===== src/rtl/utmi_tx_line_encoder.sv =====
// UTMI transmit line encoder: takes the serial NRZ stream from the serializer,
// inserts a stuff 0 after STUFF_LIMIT consecutive 1s, NRZI-encodes, drives the
// registered dp/dm pair and closes each packet with EOP_SE0_BITS of SE0 then J.
// Optional feature macro: UTMI_TX_STUFF_STAT_EN adds the stuff_count output.
module utmi_tx_line_encoder #(
  parameter int EOP_SE0_BITS = 2,
  parameter int STUFF_LIMIT  = 6
) (
  input  logic       clk,
  input  logic       rst,
  input  logic       bit_valid,
  input  logic       bit_data,
  input  logic       bit_last,
  output logic       bit_ready,
  output logic       tx_en,
  output logic       dp,
  output logic       dm,
  output logic       busy,
  output logic       underrun
`ifdef UTMI_TX_STUFF_STAT_EN
  ,
  output logic [7:0] stuff_count
`endif
);

  localparam logic [2:0] ONES_LIMIT = 3'(STUFF_LIMIT);
  localparam logic [2:0] EOP_INIT   = 3'(EOP_SE0_BITS);

  typedef enum logic [2:0] {
    S_IDLE,
    S_DATA,
    S_STUFF,
    S_EOP_SE0,
    S_EOP_J
  } state_t;

  state_t     state, state_nx;
  logic [2:0] ones_cnt, ones_nx, ones_acc;
  logic [2:0] eop_cnt, eop_nx;
  logic       pend_last, pend_nx;
  logic       level, level_nx, level_acc;  // NRZI data level, 1 = J
  logic       dp_nx, dm_nx, tx_en_nx, underrun_nx;
  logic       accept;

  // Handshake: only IDLE and DATA can take a bit, DATA stalls at the stuff limit.
  always_comb begin
    bit_ready = 1'b0;
    case (state)
      S_IDLE:  bit_ready = 1'b1;
      S_DATA:  bit_ready = (ones_cnt != ONES_LIMIT);
      default: bit_ready = 1'b0;
    endcase
  end

  assign accept = bit_valid && bit_ready;
  assign busy   = (state != S_IDLE);

  // Next-state and next-line-state logic for every state.
  always_comb begin
    // NOTE: every signal gets a default before the case so no path leaves it
    // unassigned; otherwise synthesis would infer a latch to hold the old value.
    state_nx    = state;
    ones_nx     = ones_cnt;
    eop_nx      = eop_cnt;
    pend_nx     = pend_last;
    level_nx    = level;
    dp_nx       = dp;
    dm_nx       = dm;
    tx_en_nx    = tx_en;
    underrun_nx = 1'b0;

    // A packet always starts from J with an empty run of ones.
    ones_acc  = bit_data ? (((state == S_IDLE) ? 3'd0 : ones_cnt) + 3'd1) : 3'd0;
    level_acc = ((state == S_IDLE) ? 1'b1 : level) ^ ~bit_data;

    case (state)
      S_IDLE, S_DATA: begin
        if (accept) begin
          ones_nx  = ones_acc;
          level_nx = level_acc;
          dp_nx    = level_acc;
          dm_nx    = ~level_acc;
          tx_en_nx = 1'b1;
          if (ones_acc == ONES_LIMIT) begin
            state_nx = S_STUFF;
            pend_nx  = bit_last;
          end else if (bit_last) begin
            state_nx = S_EOP_SE0;
            eop_nx   = EOP_INIT;
          end else begin
            state_nx = S_DATA;
          end
        end else if (state == S_IDLE) begin
          ones_nx  = 3'd0;
          level_nx = 1'b1;
          dp_nx    = 1'b1;
          dm_nx    = 1'b0;
          tx_en_nx = 1'b0;
        end else if (bit_ready) begin
          underrun_nx = 1'b1;
        end
      end
      S_STUFF: begin
        level_nx = ~level;
        dp_nx    = ~level;
        dm_nx    = level;
        ones_nx  = 3'd0;
        pend_nx  = 1'b0;
        if (pend_last) begin
          state_nx = S_EOP_SE0;
          eop_nx   = EOP_INIT;
        end else begin
          state_nx = S_DATA;
        end
      end
      S_EOP_SE0: begin
        dp_nx = 1'b0;
        dm_nx = 1'b0;
        if (eop_cnt <= 3'd1) state_nx = S_EOP_J;
        else                 eop_nx   = eop_cnt - 3'd1;
      end
      S_EOP_J: begin
        dp_nx    = 1'b1;
        dm_nx    = 1'b0;
        level_nx = 1'b1;
        tx_en_nx = 1'b0;
        state_nx = S_IDLE;
      end
      default: state_nx = S_IDLE;
    endcase
  end

  // State and registered line outputs; reset aborts any packet straight to J.
  always_ff @(posedge clk) begin
    // NOTE: sequential state uses non-blocking assignments so every register
    // samples the pre-edge values, independent of statement order.
    if (rst) begin
      state     <= S_IDLE;
      ones_cnt  <= 3'd0;
      eop_cnt   <= 3'd0;
      pend_last <= 1'b0;
      level     <= 1'b1;
      dp        <= 1'b1;
      dm        <= 1'b0;
      tx_en     <= 1'b0;
      underrun  <= 1'b0;
    end else begin
      state     <= state_nx;
      ones_cnt  <= ones_nx;
      eop_cnt   <= eop_nx;
      pend_last <= pend_nx;
      level     <= level_nx;
      dp        <= dp_nx;
      dm        <= dm_nx;
      tx_en     <= tx_en_nx;
      underrun  <= underrun_nx;
    end
  end

`ifdef UTMI_TX_STUFF_STAT_EN
  // Per-packet stuff-bit counter: cleared when a packet starts, saturates at 255.
  always_ff @(posedge clk) begin
    if (rst) begin
      stuff_count <= 8'd0;
    end else if (state == S_IDLE && accept) begin
      stuff_count <= 8'd0;
    end else if (state == S_STUFF && stuff_count != 8'hFF) begin
      stuff_count <= stuff_count + 8'd1;
    end
  end
`endif

endmodule


===== config.mk =====
export PLATFORM = asap7
export DESIGN_NAME = utmi_tx_line_encoder
export DESIGN_NICKNAME = d
export VERILOG_FILES = /design/src/rtl/utmi_tx_line_encoder.sv
export SDC_FILE = /design/constraint.sdc
export NUM_CORES = 1
export LEC_CHECK = 0
export ABC_AREA = 1
export BUFFER_PORTS_ARGS = -buffer_cell BUFx2_ASAP7_75t_R
export CAP_MARGIN = 20
export CORE_UTILIZATION = 55
export CORNER = TC
export DETAILED_ROUTE_END_ITERATION = 8
export GPL_TIMING_DRIVEN = 0
export PLACE_DENSITY = 0.78
export SYNTH_ARGS = -nofsm -noshare
export SYNTH_HDL_FRONTEND = slang
export SYNTH_SLANG_ARGS = --single-unit

===== constraint.sdc =====
# times in ps, capacitances in fF
create_clock -name clk -period 310 [get_ports clk]
set_input_delay 62 -clock clk [delete_from_list [all_inputs] [get_ports clk]]
set_output_delay 62 -clock clk [all_outputs]
set_load 1 [all_outputs]

==> flow_summary.json, run 1 <==
{
  "outcome": "finished, final reports clean",
  "track_usage_pct": 6.19,
  "grt_pass1_wl_um": 421,
  "dpl.hpwl_um": 195,
  "m3WireLength_um": 118,
  "synthTopCellsByArea": "DFFHQNx1 28%, AOI21x1 12%, NAND2x1 9.0%, OAI21x1 8.3%, NOR2x1 7.9%",
  "ctsHtreeMaxLevel": 1,
  "io_pins": 11,
  "cts_max_path_buffers": 2,
  "min-delay-path-class": "input pin to flip-flop",
  "drtIter0Drc": 13,
  "rsz0062_at_grt": "false",
  "power_density_nw_per_um2": 8390,
  "grt_pass1_vias": 1043,
  "hold_path_depth": 3,
  "cts-buffers-inserted": 3,
  "crit_start": "state[0]",
  "synth_area_um2": 15.5,
  "fmax_mhz": 3380,
  "cp.required_ps": 248,
  "overflow": 0,
  "yosysTopAreaCellShare_pct": 28.2,
  "synthSimpleGateAreaFrac_pct": 31.3,
  "r2r_cells": 10,
  "synth-xor-area-share_pct": 1.04,
  "clkLatencyLatePin_ps": 43,
  "synth-seq-area-share_pct": 28.2,
  "synth_fp_nets": 142,
  "max-cap-violations": 0,
  "fin_skew_ps": 3.48,
  "vias_per_cell": 5.95,
  "fillCellCount": 152,
  "synth_comb_area_leader": "simple AND/OR/NAND/NOR gates",
  "path_clk_slew_ps": 28,
  "dieArea_um2": 53.4,
  "finalSetupTns_ps": 0,
  "drcViolationCount": 0,
  "synth_seq_cells": 15,
  "place_inst": 185,
  "num_rows": 19,
  "dieHeight_um": 7.31,
  "critPathCaptureType": "primary output",
  "cp_max_fo": 8,
  "r2r_setup_slack_ps": 24,
  "critPathCapture": "bit_ready",
  "avgSynthCellArea_um2": 0.113,
  "nets": 157,
  "power_w": 0.000148,
  "r2r_end": "eop_cnt[2]",
  "slew_headroom_pct": 81.2,
  "synth-adder-area-share_pct": 0,
  "wl_m2_um": 97,
  "cts.sink_count": 15,
  "r2r-start": "state[1]",
  "routedWlPerCell_um": 1.28,
  "finalWirelength_um": 241,
  "final.min_clock_period_ps": 296,
  "place.gp.congestion": 0.477,
  "drt_pass1_iterations": 2,
  "die_x_um": 7.31,
  "yosysTopAreaCell": "DFFHQNx1",
  "synthCells": 137,
  "finalHoldViolCount": 0,
  "start_util_pct": 57.6,
  "min_period_over_period_pct": 95.5,
  "drv_slew": 0,
  "root_buffer": "BUFx2",
  "drtAntennaViolNets": 0,
  "synth_compound_area_share_pct": 29.8,
  "detailroute.via_count": 1125,
  "worstMarginPinSlew_ps": 60.1,
  "drive_gt1_share_pct": 21.2,
  "finalNonFillerCells": 189,
  "synth_cell_types": 22,
  "grt_max_degree": 11,
  "cts_tree": "built",
  "critPathKind": "flip-flop to primary output",
  "core_um2": 26.9,
  "irDropWorstVdd_uv": 4730,
  "yosysWarnings": 1,
  "wl_m4_um": 19,
  "area_growth_pct": 14.0,
  "setup_viol": 0,
  "power.leakage_nw": 14.0,
  "arrival_ps": 234,
  "diodes": 0,
  "portBuffers": 10,
  "cp-start-kind": "flip-flop"
}
-- cell usage after synthesis --
cell type / number
AO21x1: 12
INVx1: 22
INVx2: 4
OAI21x1: 11
INVx3: 1
AOI21x1: 16
OR3x1: 3
NOR2x2: 2
DFFHQNx1: 15
BUFx2: 1
NAND2x2: 2
NAND3x1: 3
AND2x2: 3
AND4x1: 1
AOI211x1: 1
AOI22x1: 1
NAND2x1: 16
NOR2x1: 14
AND3x1: 6
OA21x2: 1
XNOR2x2: 1
BUFx6f: 1
-- cell usage in the layout (no fill, tap or decap) --
master and n:
NAND2x2 2, AND4x1 1, AND2x2 3, AOI22x1 1, XNOR2x2 1, OA21x2 1, NOR2x1 14, NOR2x2 2
BUFx2 15, NAND3x1 3, BUFx6f 1, INVx1 21, AOI21x1 16, NAND2x1 16, DFFHQNx1 14, OR3x1 3
AND3x1 6, AO21x1 12, OAI21x1 11, INVx3 2, AOI211x1 1, INVx2 4, DFFHQNx2 1
-- worst max-delay path, cell delays in order, from the launching register on --
cell and delay (ps):
DFFHQNx2 80, INVx3 28, OAI21x1 23, OAI21x1 22
INVx1 14, BUFx2 21
-- cell families (layout without fill, tap and decap cells) --
group / after synthesis / after routing
AOI/OAI and AO/OA: 42 / 42
DFF: 15 / 15
buffers and inverters: 29 / 43
and+or+nand+nor: 50 / 50
xor gates and xnor gates: 1 / 1
-- metrics by stage --
step                      util (%)  setup slack (ps)  hold WS (ps)  area, um2
after global routing          65.7              1.97          49.9       17.7
after detailed placement      64.5              16.5          53.4       17.3
after floorplan                  -              37.7          51.4       15.5
after CTS                     65.6              5.21          52.2       17.6
final                         65.7              14.0          51.8       17.7
after global placement        64.5              19.9          52.7       17.3
-- worst min path at each step --
stage	from	end	slack (ps)
2_1_floorplan	tx_en	tx_en	51
3_3_place_gp	tx_en	tx_en	53
3_5_place_dp	tx_en	tx_en	53
4_1_cts	rst	level	52
5_1_grt	rst	level	50
6_report	rst	level	52
-- layer usage --
layer | share of wire [%] | global-route usage, %
M5 | 2.5 | 1.66
M6 | 0 | 0
M4 | 7.9 | 2.27
M7 | 0 | 0
M3 | 49 | 12.1
M2 | 40 | 14.1
-- area by class of cell --
type                            instances  area, um2  share of cell area [%]
Timing Repair Buffer                   10      0.729                    4.13
Inverter                               27       1.30                    7.35
Buffer                                  2      0.219                    1.24
Multi-Input combinational cell         93       9.62                    54.5
Clock buffer                            4      0.292                    1.65
Sequential cell                        15       4.39                    24.9
Tap cell                               38       1.11                    6.28
-- sequential cells by signal, summed over array words and instances, names as in the netlist --
| register | count |
|---|---|
| eop_cnt | 3 |
| dm | 1 |
| tx_en | 1 |
| ones_cnt | 3 |
| underrun | 1 |
| level | 1 |
| pend_last | 1 |
| state | 3 |
| dp | 1 |
-- power breakdown --
part / internal [W] / total [W] / switching [W]
clock network: 0.0000131 / 0.0000315 / 0.0000184
logic: 0.0000180 / 0.0000497 / 0.0000317
registers: 0.0000632 / 0.0000669 / 0.00000375
total: 0.0000943 / 0.000148 / 0.0000538
-- repair_timing --
action	in CTS	in global routing
endpoints found under the hold margin	0	0
gates resized for setup	1	2
setup buffers	0	0
hold buffers	0	0
endpoints found under the setup margin	1	1
Power figures use the tool's default switching activity.
==> run 2: changes to the inputs <==
==> constraint.sdc (replaced) <==
# times in ps, capacitances in fF
create_clock -name clk -period 310 [get_ports clk]
set_input_delay 31 -clock clk [delete_from_list [all_inputs] [get_ports clk]]
set_output_delay 31 -clock clk [all_outputs]
set_load 1 [all_outputs]
==> run 2 against run 1 <==
Register-to-register slack got worse by 10 ps. Non-clock buffer count unchanged. Maximum frequency about the same. Worst hold slack got worse by 31 ps. Clock power about the same. Critical endpoint is now dp.
==> flow_summary.json, run 2 (synthesized netlist as in run 1, its figures left out) <==
{
  "cp_top_family": "compound AO/OA/AOI/OAI gates",
  "finalWirelength_um": 240,
  "regArea_um2": 4.37,
  "grt_pass1_vias": 1045,
  "drtIter0Drc": 17,
  "grt_pass1_wl_um": 421,
  "cts-buffers-inserted": 3,
  "fin_util_pct": 65.5,
  "post-place-ws_ps": 16.5,
  "track_usage_pct": 6.19,
  "slowest_stage": "DFFHQNx1",
  "rsz0062_at_grt": "false",
  "max-cap-violations": 0,
  "multiInputGateArea_um2": 9.62,
  "core_um2": 26.9,
  "vias_per_cell": 5.94,
  "power_density_nw_per_um2": 8390,
  "worstMarginPinSlew_ps": 60.1,
  "dpl.hpwl_um": 195,
  "final.min_clock_period_ps": 296,
  "root_buffer": "BUFx2",
  "die_x_um": 7.31,
  "nets": 157,
  "critPathCaptureType": "flip-flop",
  "crit_cells": 8,
  "arrival_ps": 326,
  "start_util_pct": 57.6,
  "io_pins": 11,
  "cp-start-kind": "flip-flop",
  "cts.sink_count": 15,
  "ctsResizeCount": 0,
  "fillCellCount": 155,
  "outcome": "finished, final reports clean",
  "drtAntennaViolNets": 0,
  "fin_skew_ps": 3.54,
  "fin_hold_ws_ps": 20.8,
  "r2r_cells": 8,
  "r2r_setup_slack_ps": 14,
  "drive_gt1_share_pct": 19.9,
  "min-delay-path-class": "input pin to flip-flop",
  "path_clk_slew_ps": 28,
  "drt_pass1_iterations": 2,
  "slew_headroom_pct": 81.2,
  "top_regs": "eop_cnt x3, ones_cnt x3, state x3",
  "critical_path.max_stage_delay_ps": 78,
  "setup_viol": 0,
  "cp.required_ps": 340,
  "layout_common_cells": "22 x INVx1, 16 x NAND2x1, 16 x AOI21x1",
  "diodes": 0,
  "r2r_end": "dp",
  "cts_hold_buf": 0,
  "overflow": 0,
  "min_period_over_period_pct": 95.5,
  "finalSetupTns_ps": 0,
  "dieArea_um2": 53.4,
  "critPathCapture": "dp",
  "drcViolationCount": 0,
  "path_cells": "INVx2 -> OAI21x1 -> NOR2x1 -> OAI21x1 -> INVx3 -> AOI21x1 -> OAI21x1 -> NAND3x1",
  "clkLatencyLatePin_ps": 43,
  "cts_tree": "built",
  "crit_buf_inv": 2,
  "critPathKind": "flip-flop to flip-flop",
  "placed_cell_area_um2": 17.3,
  "routedWlPerCell_um": 1.27,
  "place.gp.congestion": 0.477,
  "grt_max_degree": 11,
  "postCtsSetupRepairBufs": 0,
  "ctsHtreeMaxLevel": 1,
  "power.leakage_nw": 13.9,
  "num_rows": 19,
  "cp_max_fo": 8,
  "cts_max_path_buffers": 2,
  "timing.final.ws_setup_ps": 14.0,
  "r2r-start": "state[0]",
  "crit_start": "state[0]",
  "irDropWorstVdd_uv": 4720,
  "finalInstanceArea_um2": 17.6,
  "finalHoldViolCount": 0,
  "detailroute.via_count": 1122,
  "area_growth_pct": 13.7,
  "portBuffers": 10,
  "dieHeight_um": 7.31,
  "final_common_cell": "INVx1",
  "drv_slew": 0,
  "crit_path_frequent_cell": "OAI21x1",
  "fmax_mhz": 3380
}
## run 2: stage by stage
| step | power [W] | std cells |
|---|---|---|
| 4_1_cts | 0.000149 | 189 |
| 3_3_place_gp | 0.000118 | 185 |
| 6_report | 0.000148 | 189 |
| 3_5_place_dp | 0.000119 | 185 |
| 2_1_floorplan | 0.000111 | 137 |
| 5_1_grt | 0.000154 | 189 |
## run 2: where the power goes
group	switching, W	internal [W]
Combinational	0.0000316	0.0000179
Sequential	0.00000366	0.0000631
Clock	0.0000183	0.0000131
## run 2: routing by layer
| layer | routed length (um) | vias to the layer above | share of wire [%] | GRT usage (%) |
|---|---|---|---|---|
| M1 | - | 467 | - | - |
| M2 | 97 | 597 | 40 | 14.1 |
| M3 | 117 | 50 | 49 | 12.1 |
| M4 | 19 | 8 | 7.9 | 2.27 |
| M5 | 6 | 0 | 2.5 | 1.66 |
| M6 | 0 | 0 | 0 | 0 |
| M7 | 0 | - | 0 | 0 |
## run 2: worst min-delay path by stage
stage	from	to	slack [ps]	cells past startpoint
finish	rst	level	21	3
global route	rst	level	19	3
CTS	rst	level	21	3
detailed placement	tx_en	tx_en	53	1
global placement	tx_en	tx_en	53	1
floorplan	rst	level	48	2
## run 2: tightest hold or removal path: stages
cell,delay [ps]
BUFx2,16
INVx1,22
NAND2x1,13
## run 2: layout make-up
class / count / area share (%)
multi-input cells: 93 / 54.6
flip-flops and latches: 15 / 24.8
inverters: 27 / 7.20
well taps: 38 / 6.29
repair buffers: 10 / 4.14
clock buffers: 4 / 1.66
plain buffers: 2 / 1.24
